File: config.mk
export PLATFORM = asap7
export DESIGN_NAME = ysyx_23060236_radix2_div_flat
export DESIGN_NICKNAME = d
export VERILOG_FILES = /design/src/rtl/ysyx_23060236_radix2_div_if.sv /design/src/rtl/ysyx_23060236_radix2_div.sv /design/src/flat_wrapper.sv
export SDC_FILE = /design/constraint.sdc
export NUM_CORES = 1
export LEC_CHECK = 0
export ABC_CLOCK_PERIOD_IN_PS = 1190
export BUFFER_PORTS_ARGS = -buffer_cell BUFx4_ASAP7_75t_R
export CAP_MARGIN = 20
export CORE_ASPECT_RATIO = 1.75
export CORE_MARGIN = 0.5
export CORE_UTILIZATION = 66
export CORNER = TC
export DETAILED_ROUTE_END_ITERATION = 12
export PLACE_DENSITY = 0.95
export SLEW_MARGIN = 0
export SYNTH_ARGS = -nofsm -noshare
export SYNTH_HDL_FRONTEND = slang
export SYNTH_SLANG_ARGS = --single-unit
File: constraint.sdc
# times in ps, capacitances in fF
create_clock -name clock -period 1190 [get_ports clock]
set_clock_uncertainty 20 [all_clocks]
set_input_delay 238 -clock clock [delete_from_list [all_inputs] [get_ports clock]]
set_output_delay 238 -clock clock [all_outputs]
set_load 2 [all_outputs]
File: src/rtl/ysyx_23060236_radix2_div_if.sv
// rtl/ysyx_23060236_radix2_div_if.sv - EXU <-> divider request/response handshake bundle
interface ysyx_23060236_radix2_div_if;
    logic        div_valid;
    logic        div_ready;
    logic        div_sign;
    logic [31:0] div1;
    logic [31:0] div2;
    logic [31:0] res;
    logic [31:0] rem;
    logic        div_outvalid;

    modport master (
        output div_valid, div_sign, div1, div2,
        input  div_ready, res, rem, div_outvalid
    );

    modport slave (
        input  div_valid, div_sign, div1, div2,
        output div_ready, res, rem, div_outvalid
    );
endinterface

File: src/rtl/ysyx_23060236_radix2_div.sv
// rtl/ysyx_23060236_radix2_div.sv - 32-bit restoring divider, RV-M semantics; YSYX_23060236_DIV_FASTPATH_EN bypasses CALC for div-by-zero/overflow
module ysyx_23060236_radix2_div (
    input  logic                           clock,
    input  logic                           reset,
    ysyx_23060236_radix2_div_if.slave      bus
);
    typedef enum logic [1:0] {IDLE, CALC, DONE} state_t;

    state_t      state;
    state_t      state_next;

    logic [31:0] prem;
    logic [31:0] quo;
    logic [31:0] dsr;
    logic [5:0]  cnt;
    logic        q_neg;
    logic        r_neg;
    logic        dz;
    logic        fast_hit;

    logic        handshake;
    logic        special;
    logic [31:0] mag_a;
    logic [31:0] mag_b;
    logic [32:0] shifted;
    logic [32:0] diff;

    assign handshake = bus.div_valid & bus.div_ready;
    assign bus.div_ready = (state == IDLE) & ~bus.div_outvalid;

    assign mag_a = (bus.div_sign & bus.div1[31]) ? (32'd0 - bus.div1) : bus.div1;
    assign mag_b = (bus.div_sign & bus.div2[31]) ? (32'd0 - bus.div2) : bus.div2;

`ifdef YSYX_23060236_DIV_FASTPATH_EN
    assign special = (bus.div2 == 32'd0) |
                     (bus.div_sign & (bus.div1 == 32'h8000_0000) & (bus.div2 == 32'hFFFF_FFFF));
`else
    assign special = 1'b0;
`endif

    // Quotient register doubles as the dividend shifter: dividend bits leave at the top, quotient bits enter at the bottom.
    assign shifted = {prem, quo[31]};
    assign diff    = shifted - {1'b0, dsr};

    always_ff @(posedge clock) begin
        if (reset) begin
            state <= IDLE;
        end else begin
            state <= state_next;
        end
    end

    always_comb begin
        state_next = state;
        case (state)
            IDLE: begin
                if (handshake) begin
                    state_next = special ? DONE : CALC;
                end
            end
            CALC: begin
                if (cnt == 6'd31) begin
                    state_next = DONE;
                end
            end
            DONE:    state_next = IDLE;
            default: state_next = IDLE;
        endcase
    end

    always_ff @(posedge clock) begin
        if (reset) begin
            prem             <= 32'd0;
            quo              <= 32'd0;
            dsr              <= 32'd0;
            cnt              <= 6'd0;
            q_neg            <= 1'b0;
            r_neg            <= 1'b0;
            dz               <= 1'b0;
            fast_hit         <= 1'b0;
            bus.res          <= 32'd0;
            bus.rem          <= 32'd0;
            bus.div_outvalid <= 1'b0;
        end else begin
            bus.div_outvalid <= 1'b0;
            case (state)
                IDLE: begin
                    if (handshake) begin
                        q_neg    <= bus.div_sign & (bus.div1[31] ^ bus.div2[31]);
                        r_neg    <= bus.div_sign & bus.div1[31];
                        dz       <= (bus.div2 == 32'd0);
                        dsr      <= mag_b;
                        quo      <= mag_a;
                        prem     <= 32'd0;
                        cnt      <= 6'd0;
                        fast_hit <= special;
`ifdef YSYX_23060236_DIV_FASTPATH_EN
                        if (special) begin
                            bus.div_outvalid <= 1'b1;
                            if (bus.div2 == 32'd0) begin
                                bus.res <= 32'hFFFF_FFFF;
                                bus.rem <= bus.div1;
                            end else begin
                                bus.res <= 32'h8000_0000;
                                bus.rem <= 32'd0;
                            end
                        end
`endif
                    end
                end
                CALC: begin
                    cnt <= cnt + 6'd1;
                    if (!diff[32]) begin
                        prem <= diff[31:0];
                        quo  <= {quo[30:0], 1'b1};
                    end else begin
                        prem <= shifted[31:0];
                        quo  <= {quo[30:0], 1'b0};
                    end
                end
                DONE: begin
                    // Fast-path results were already registered on the handshake edge.
                    if (!fast_hit) begin
                        bus.div_outvalid <= 1'b1;
                        // The raw signed path would negate an all-ones quotient to 1 on divide-by-zero.
                        if (dz) begin
                            bus.res <= 32'hFFFF_FFFF;
                        end else begin
                            bus.res <= q_neg ? (32'd0 - quo) : quo;
                        end
                        bus.rem <= r_neg ? (32'd0 - prem) : prem;
                    end
                end
                default: begin
                end
            endcase
        end
    end
endmodule

File: src/flat_wrapper.sv
// flat-port wrapper written by rule: the top's interface ports become plain ports
module ysyx_23060236_radix2_div_flat 
  (clock, reset, bus_div_valid, bus_div_sign, bus_div1, bus_div2, bus_div_ready, bus_res, bus_rem, bus_div_outvalid);
  ysyx_23060236_radix2_div_if bus_i ();
  input  logic clock;
  input  logic reset;
  input wire logic [$bits(bus_i.div_valid)-1:0] bus_div_valid;
  input wire logic [$bits(bus_i.div_sign)-1:0] bus_div_sign;
  input wire logic [$bits(bus_i.div1)-1:0] bus_div1;
  input wire logic [$bits(bus_i.div2)-1:0] bus_div2;
  output wire logic [$bits(bus_i.div_ready)-1:0] bus_div_ready;
  output wire logic [$bits(bus_i.res)-1:0] bus_res;
  output wire logic [$bits(bus_i.rem)-1:0] bus_rem;
  output wire logic [$bits(bus_i.div_outvalid)-1:0] bus_div_outvalid;
  assign bus_i.div_valid = bus_div_valid;
  assign bus_i.div_sign = bus_div_sign;
  assign bus_i.div1 = bus_div1;
  assign bus_i.div2 = bus_div2;
  assign bus_div_ready = bus_i.div_ready;
  assign bus_res = bus_i.res;
  assign bus_rem = bus_i.rem;
  assign bus_div_outvalid = bus_i.div_outvalid;
  ysyx_23060236_radix2_div u_core (.clock(clock), .reset(reset), .bus(bus_i));
endmodule
==> implementation parameters, run 1 <==
Parameter                              Value

Setup path
  CP Data Arrival Time ... around 700 ps
  Series of cell instances along the critical path ... BUFx4, INVx2, AND3x1, BUFx3, OA211x2, AO221x1, OR3x1
  Critical path class ... primary input to flop
  Type of origin of the critical path ... primary input
  Type of element capturing the critical path ... flop
  Critical path data required time ... approximately 1200 ps
  Combined buffer and inverter count along the critical path ... 3
  Max FO, Critical Path ... 74
  CP top delay family ... buffers and inverters
  Slowest cell on the critical path ... INVx2_ASAP7_75t_R
  Stage delay of the slowest cell on the critical path ... 120 ps

Synthesis
  Number of distinct standard cells referenced by the synthesized netlist ... 47
  Number of warnings reported in the yosys synthesis log ... 1
  Post-synthesis net count ... approximately 1700
  Cell Area, Synth ... roughly 200 um2
  Synth Flop Type ... DFFHQNx1_ASAP7_75t_R
  Share of synthesized registers carrying an async set or reset ... 0
  Average size of a mapped cell ... roughly 0.12 um2
  Post-synthesis cell type with the largest combined area ... DFFHQNx1_ASAP7_75t_R
  Proportion of synthesized chip area in sequential cells ... 0.253
  Proportion of netlist area held by the largest area contributor ... 0.253
  Post-Synthesis Cells ... between 1500 and 2000
  Register bit total from synthesis ... between 150 and 200
  Synth top area cells ... DFFHQNx1_ASAP7_75t_R, XNOR2x2_ASAP7_75t_R, OA211x2_ASAP7_75t_R

Layout
  Number of fill cells ... around 1300
  Most common cell after layout, fill and taps aside ... INVx1_ASAP7_75t_R
  Fraction of layout cells with a size suffix above 1 ... 0.397
  Most frequent cells in the layout ... INVx1_ASAP7_75t_R, DFFHQNx1_ASAP7_75t_R, BUFx4_ASAP7_75t_R, XNOR2x2_ASAP7_75t_R, AO21x1_ASAP7_75t_R
  Diode count ... 0
  Number of standard cells in the layout, taps in and fillers out ... between 1500 and 2000
  Post-layout net count ... 1740
  Layout area overhead ... 9.39%

Placement
  Weighted congestion reported at the end of routability-driven placement ... 0.624
  Post-placement setup slack ... between 400 and 500 ps
  Cells after DPL ... 1820
  HPWL Detailed ... between 3000 and 4000 um
  Count of port buffers added during placement ... about 130

STA
  Fraction of the cycle the final worst path needs ... 0.557
  Worst slew margin ... 0.119
  Max Clock Freq ... roughly 1500 MHz
  Post-route minimum period ... between 600 and 700 ps
  Final setup margin ... between 500 and 600 ps
  Setup TNS ... 0 ps
  Worst slew pin tran ... between 200 and 300 ps
  Final setup violation count ... 0
  Unrepaired setup endpoints after global routing ... false
  Final number of max-transition violations ... 0
  Hold Fails Final Rpt ... 0

Run status
  Result of the run ... finished, final reports clean

Global route
  Maximum number of pins on one net before global-route repair ... 75
  Global-route wire length before repair ... around 7600 um
  Global-route usage over all layers ... 0.182
  Vias in the first global route ... ~15000
  Congestion Overflow GR ... 0

Detailed routing
  Count of TritonRoute iterations in the first routing pass ... 4
  First DRT Iteration DRCs ... 434
  M2 wire length ... around 1300 um
  WL/cell ... between 2 and 3 um
  Number of nets still failing antenna checks after routing ... 0
  M4 wire length ... 471 um
  Routed wire length ... between 5000 and 6000 um
  Total vias in the final route ... between 15000 and 20000
  DRC violations left ... 0
  Via density per instance ... 8.65
  M3 wire length ... 2890 um

Clock network
  H-Tree Depth ... 4
  Clock tree from TritonCTS ... built
  Total CTS buffers ... 17
  Number of hold buffers added after CTS ... 0
  Clock sink count ... 172
  Number of buffers added for setup after CTS ... 0
  Reg clk slew, reported paths ... ~15 ps
  # resized after CTS ... 0
  Largest buffer count on any clock path ... 2
  Clock Tree Root ... BUFx8_ASAP7_75t_R
  Clock Latency Late Sink ... about 83 ps

Die
  Placeable core area ... 295 um2
  Die Width ... about 14 um
  FP Rows ... 84
  DIE HEIGHT ... 23.9 um
  IO Pins ... 134
  Total Die Area ... between 300 and 400 um2
  Initial core utilization ... 0.670

Power and ir drop
  Reg power frac ... 0.199
  Lkg Pwr ... around 210 nW
  Net Switching ... between 0.5 and 0.6 mW
  Worst IR drop on VDD ... around 0.0034 V
  Share of total power consumed by net switching ... 0.440
  Total power density per cell area ... ~6000 nW/um2
  Part of the total power dissipated in combinational logic ... 0.650
  Total internal power ... approximately 0.72 mW
  Clk network pwr share ... 0.151

Run
  Count of max-cap constraint violations ... 0

Min path
  Min-delay worst type ... flop to flop
[kinds of logic after synthesis]
family | after synthesis | synth area share
DFF | 172 | 0.253
buffers and inverters | 295 | 0.0831
and+or+nand+nor | 489 | 0.234
AOI/OAI and AO/OA | 494 | 0.292
xor gates and xnor gates | 158 | 0.128
adders and majority gates | 12 | 0.00833
[final cells by class]
cell class	count	area (um2)	share of cell area
Clock inverter	9	1.30	0.00599
Tap cell	168	4.90	0.0226
Sequential cell	172	50.2	0.232
Clock buffer	23	6.33	0.0292
Multi-Input combinational cell	1153	131	0.606
Inverter	184	8.06	0.0372
Timing Repair Buffer	143	14.4	0.0667
[synth_stat cells (all sizes together), types with 4 or more instances]
cell type	count
OR2	35
NOR3	5
OA211	90
NAND3	5
AO21	120
OA33	9
AO22	11
DFFHQN	172
NOR2	48
NAND2	82
AOI21	22
AND5	10
AO221	59
XNOR2	137
AOI211	15
AND3	82
AO32	29
OR4	20
MAJ	11
AOI22	7
OR5	6
BUF	111
INV	184
OA31	4
AOI221	7
AND2	80
OA21	89
OR3	80
OAI21	24
AND4	36
AO211	5
XOR2	21
[power groups by stage]
stage               logic [mW]  registers, mW  clock network (mW)
floorplan                0.741          0.236                   0
global placement         0.800          0.260                   0
detailed placement       0.811          0.260                   0
CTS                      0.819          0.256               0.194
global route             0.853          0.258               0.199
finish                   0.838          0.256               0.194
[registers in the layout (all words and copies together), names as in the netlist, 2 cells and up]
name            count
u_core.bus.rem     32
u_core.bus.res     32
u_core.cnt          6
u_core.dsr         32
u_core.prem        32
u_core.quo         32
u_core.state        2
[through the flow]
| stage | hold WS, ps | total power [mW] | util | area (um2) |
|---|---|---|---|---|
| 2_1_floorplan | 36.5 | 0.977 | - | 198 |
| 3_3_place_gp | 39.0 | 1.06 | 0.708 | 209 |
| 3_5_place_dp | 40.4 | 1.07 | 0.708 | 209 |
| 4_1_cts | 40.8 | 1.27 | 0.733 | 216 |
| 5_1_grt | 42.7 | 1.31 | 0.733 | 216 |
| 6_report | 40.5 | 1.29 | 0.733 | 216 |
[final timing paths]
path	startpoint	end	slack (ps)	depth (start not counted)
min	u_core.bus.res[0]$_SDFFE_PP0P_	u_core.bus.res[0]$_SDFFE_PP0P_	41	1
max	reset	u_core.prem[24]$_SDFFE_PP0P_	528	7
max reg2reg	u_core.prem[0]$_SDFFE_PP0P_	u_core.prem[8]$_SDFFE_PP0P_	539	10
min reg2reg	u_core.bus.res[0]$_SDFFE_PP0P_	u_core.bus.res[0]$_SDFFE_PP0P_	41	1
[metal layers]
metal	global-route usage	share of wire
M2	0.300	0.25
M3	0.435	0.57
M4	0.0318	0.093
M5	0.105	0.088
M6	0	0
M7	0	0
Power figures use the tool's default switching activity.
==> run 2: changes to the inputs <==
--- a/config.mk
+++ b/config.mk
@@ -5,15 +5,15 @@
 export SDC_FILE = /design/constraint.sdc
 export NUM_CORES = 1
 export LEC_CHECK = 0
-export ABC_CLOCK_PERIOD_IN_PS = 1190
+export ABC_CLOCK_PERIOD_IN_PS = 676
 export BUFFER_PORTS_ARGS = -buffer_cell BUFx4_ASAP7_75t_R
 export CAP_MARGIN = 20
 export CORE_ASPECT_RATIO = 1.75
 export CORE_MARGIN = 0.5
-export CORE_UTILIZATION = 66
+export CORE_UTILIZATION = 61
 export CORNER = TC
 export DETAILED_ROUTE_END_ITERATION = 12
-export PLACE_DENSITY = 0.95
+export PLACE_DENSITY = 0.94
 export SLEW_MARGIN = 0
 export SYNTH_ARGS = -nofsm -noshare
 export SYNTH_HDL_FRONTEND = slang
==> constraint.sdc (replaced) <==
# times in ps, capacitances in fF
create_clock -name clock -period 676 [get_ports clock]
set_clock_uncertainty 20 [all_clocks]
set_input_delay 135.2 -clock clock [delete_from_list [all_inputs] [get_ports clock]]
set_output_delay 135.2 -clock clock [all_outputs]
set_load 2 [all_outputs]
==> implementation parameters, run 2 (synthesis results as in run 1) <==
Parameter                              Value

STA
  Max Clock Freq ... 1740 MHz
  Worst slew pin tran ... 264 ps (was 282 ps)
  Setup TNS ... 0 ps (unchanged)
  Final number of max-transition violations ... 0 (unchanged)
  Worst-case hold slack ... 39.7 ps (was 40.5 ps)
  Post-route minimum period ... 576 ps
  Fraction of the cycle the final worst path needs ... 0.852
  Hold Fails Final Rpt ... 0 (unchanged)
  Final setup violation count ... 0 (unchanged)
  Unrepaired setup endpoints after global routing ... false (unchanged)
  Worst slew margin ... 0.176 (was 0.119)

Layout
  Post-route core utilization ... 0.675 (was 0.733)
  Number of standard cells in the layout, taps in and fillers out ... 1866 (was 1852)
  Final instance area ... 217 um2 (was 216 um2)
  Diode count ... 0 (unchanged)
  Number of fill cells ... 1385 (was 1259)
  Most frequent cells in the layout ... INVx1_ASAP7_75t_R, DFFHQNx1_ASAP7_75t_R, BUFx4_ASAP7_75t_R, XNOR2x2_ASAP7_75t_R, AO21x1_ASAP7_75t_R (unchanged)
  Fraction of layout cells with a size suffix above 1 ... 0.399 (was 0.397)
  Post-layout net count ... 1746 (was 1740)
  Area of all sequential standard cells ... 50.2 um2 (unchanged)
  Layout area overhead ... 9.90% (was 9.39%)
  Area used by multi-input combinational logic ... 131 um2 (unchanged)
  Most common cell after layout, fill and taps aside ... INVx1_ASAP7_75t_R (unchanged)

Min path
  Min-delay worst type ... flop to flop (unchanged)
  Hold path start ... u_core.bus.res[16]$_SDFFE_PP0P_ (was u_core.bus.res[0]$_SDFFE_PP0P_)
  Endpoint, Worst Hold ... u_core.bus.res[16]$_SDFFE_PP0P_ (was u_core.bus.res[0]$_SDFFE_PP0P_)
  Hold-critical path depth ... 1 (unchanged)

Detailed routing
  Total vias in the final route ... 16000 (about the same)
  DRC violations left ... 0 (unchanged)
  Number of nets still failing antenna checks after routing ... 0 (unchanged)
  WL/cell ... 2.70 um (was 2.73 um)
  Routed wire length ... 5040 um (was 5060 um)
  First DRT Iteration DRCs ... 369 (was 434)
  Via density per instance ... 8.58 (was 8.65)
  Count of TritonRoute iterations in the first routing pass ... 4 (unchanged)

Setup path
  Register-to-register setup slack ... 100 ps (was 539 ps)
  Series of cell instances along the critical path ... INVx1, FAx1, MAJx2, OA211x2, OR3x1, AO21x1, NAND3x1, AO211x2, AND2x2, AO221x1 (was BUFx4, INVx2, AND3x1, BUFx3, OA211x2, AO221x1, OR3x1)
  Critical path class ... flop to flop (was primary input to flop)
  Max FO, Critical Path ... 38 (was 74)
  Type of origin of the critical path ... flop (was primary input)
  Slowest cell on the critical path ... AO211x2_ASAP7_75t_R (was INVx2_ASAP7_75t_R)
  Critical path data required time ... 717 ps (was 1237 ps)
  Startpoint of the lowest-slack register-to-register path ... u_core.prem[0]$_SDFFE_PP0P_ (unchanged)
  Stage delay of the slowest cell on the critical path ... 102 ps (was 120 ps)
  CP top delay family ... compound AO/OA/AOI/OAI gates (was buffers and inverters)
  Combined buffer and inverter count along the critical path ... 1 (was 3)
  CP Data Arrival Time ... 617 ps (was 709 ps)
  Cell depth of the worst flop-to-flop path ... 10 (unchanged)
  Type of element capturing the critical path ... flop (unchanged)
  FF-to-FF End ... u_core.prem[16]$_SDFFE_PP0P_ (was u_core.prem[8]$_SDFFE_PP0P_)

Global route
  Global-route usage over all layers ... 0.167 (was 0.182)
  Congestion Overflow GR ... 0 (unchanged)
  Vias in the first global route ... 15000 (about the same)
  Global-route wire length before repair ... 7600 um (was 7610 um)
  Maximum number of pins on one net before global-route repair ... 70 (was 75)

Clock network
  Number of hold buffers added after CTS ... 0 (unchanged)
  Clock sink count ... 172 (unchanged)
  Largest buffer count on any clock path ... 2 (unchanged)
  Reg clk slew, reported paths ... 16 ps (was 15 ps)
  H-Tree Depth ... 4 (unchanged)
  Clock Latency Late Sink ... 90 ps (was 83 ps)
  Total CTS buffers ... 17 (unchanged)
  # resized after CTS ... 0 (unchanged)
  Clock Tree Root ... BUFx8_ASAP7_75t_R (unchanged)
  Clock tree from TritonCTS ... built (unchanged)
  Number of buffers added for setup after CTS ... 0 (unchanged)

Power and ir drop
  Clk network pwr share ... 0.151 (about the same)
  Part of the total power dissipated in combinational logic ... 0.648 (was 0.650)
  Total power density per cell area ... 10400 nW/um2 (was 5950 nW/um2)
  Reg power frac ... 0.201 (was 0.199)
  Net Switching ... 0.988 mW (was 0.566 mW)
  Worst IR drop on VDD ... 0.00494 V (was 0.00335 V)
  Share of total power consumed by net switching ... 0.438 (was 0.440)
  Total internal power ... 1.27 mW (was 0.722 mW)
  Lkg Pwr ... 214 nW (was 213 nW)

Die
  Die Width ... 14.6 um (was 14.1 um)
  Placeable core area ... 322 um2 (was 295 um2)
  Initial core utilization ... 0.614 (was 0.670)
  IO Pins ... 134 (unchanged)
  DIE HEIGHT ... 24.8 um (was 23.9 um)
  FP Rows ... 88 (was 84)
  Total Die Area ... 363 um2 (was 337 um2)

Run status
  Result of the run ... finished, final reports clean (unchanged)

Placement
  HPWL Detailed ... 3900 um (was 3730 um)
  Count of port buffers added during placement ... 133 (unchanged)
  Area of placed instances ... 210 um2 (was 209 um2)
  Weighted congestion reported at the end of routability-driven placement ... 0.625 (was 0.624)
  Cells after DPL ... 1834 (was 1820)

Run
  Count of max-cap constraint violations ... 0 (unchanged)
[run 2: cell types whose count changed in the layout (fill, tap and decap cells not counted), moves of 2 or more]
cell,before,now
BUFx3_ASAP7_75t_R,10,14
BUFx6f_ASAP7_75t_R,0,2
CKINVDCx6p67_ASAP7_75t_R,0,2
INVx3_ASAP7_75t_R,3,1
INVx5_ASAP7_75t_R,2,4
[run 2: per-stage QoR]
| stage | power, mW | setup slack, ps |
|---|---|---|
| 2_1_floorplan | 1.72 | 161 |
| 3_3_place_gp | 1.87 | 113 |
| 3_5_place_dp | 1.88 | 107 |
| 4_1_cts | 2.22 | 118 |
| 5_1_grt | 2.29 | 94.0 |
| 6_report | 2.25 | 100 |
[run 2: worst max path at each step]
stage                                      from                      endpoint  depth (start not counted)
floorplan                           bus_div1[4]   u_core.quo[31]$_SDFFE_PP0P_                          9
global placement                    bus_div1[4]   u_core.quo[31]$_SDFFE_PP0P_                         10
detailed placement                  bus_div1[4]   u_core.quo[31]$_SDFFE_PP0P_                         10
CTS                 u_core.prem[0]$_SDFFE_PP0P_  u_core.prem[16]$_SDFFE_PP0P_                         10
global route        u_core.prem[0]$_SDFFE_PP0P_  u_core.prem[16]$_SDFFE_PP0P_                         10
finish              u_core.prem[0]$_SDFFE_PP0P_  u_core.prem[16]$_SDFFE_PP0P_                         10
[run 2: power by group through the flow]
stage	logic (mW)	clock network, mW	registers [mW]
after floorplan	1.30	0	0.415
after detailed placement	1.42	0	0.460
final	1.46	0.340	0.452
after global routing	1.49	0.348	0.454
after CTS	1.43	0.338	0.451
after global placement	1.41	0	0.459
[run 2: area by class of cell]
| cell class | count | share of cell area |
|---|---|---|
| timing repair buffer | 149 | 0.0694 |
| multi-input combinational | 1153 | 0.604 |
| clock buffer | 21 | 0.0272 |
| sequential | 172 | 0.231 |
| inverter | 184 | 0.0371 |
| tap | 176 | 0.0236 |
| clock inverter | 11 | 0.00851 |
[run 2: metal layers]
layer	global-route usage	wire length (um)	vias to the layer above
M1	-	-	5870
M2	0.270	1250	8537
M3	0.395	2870	1294
M4	0.0294	442	305
M5	0.107	484	2
M6	0	0	2
M7	0	3	-
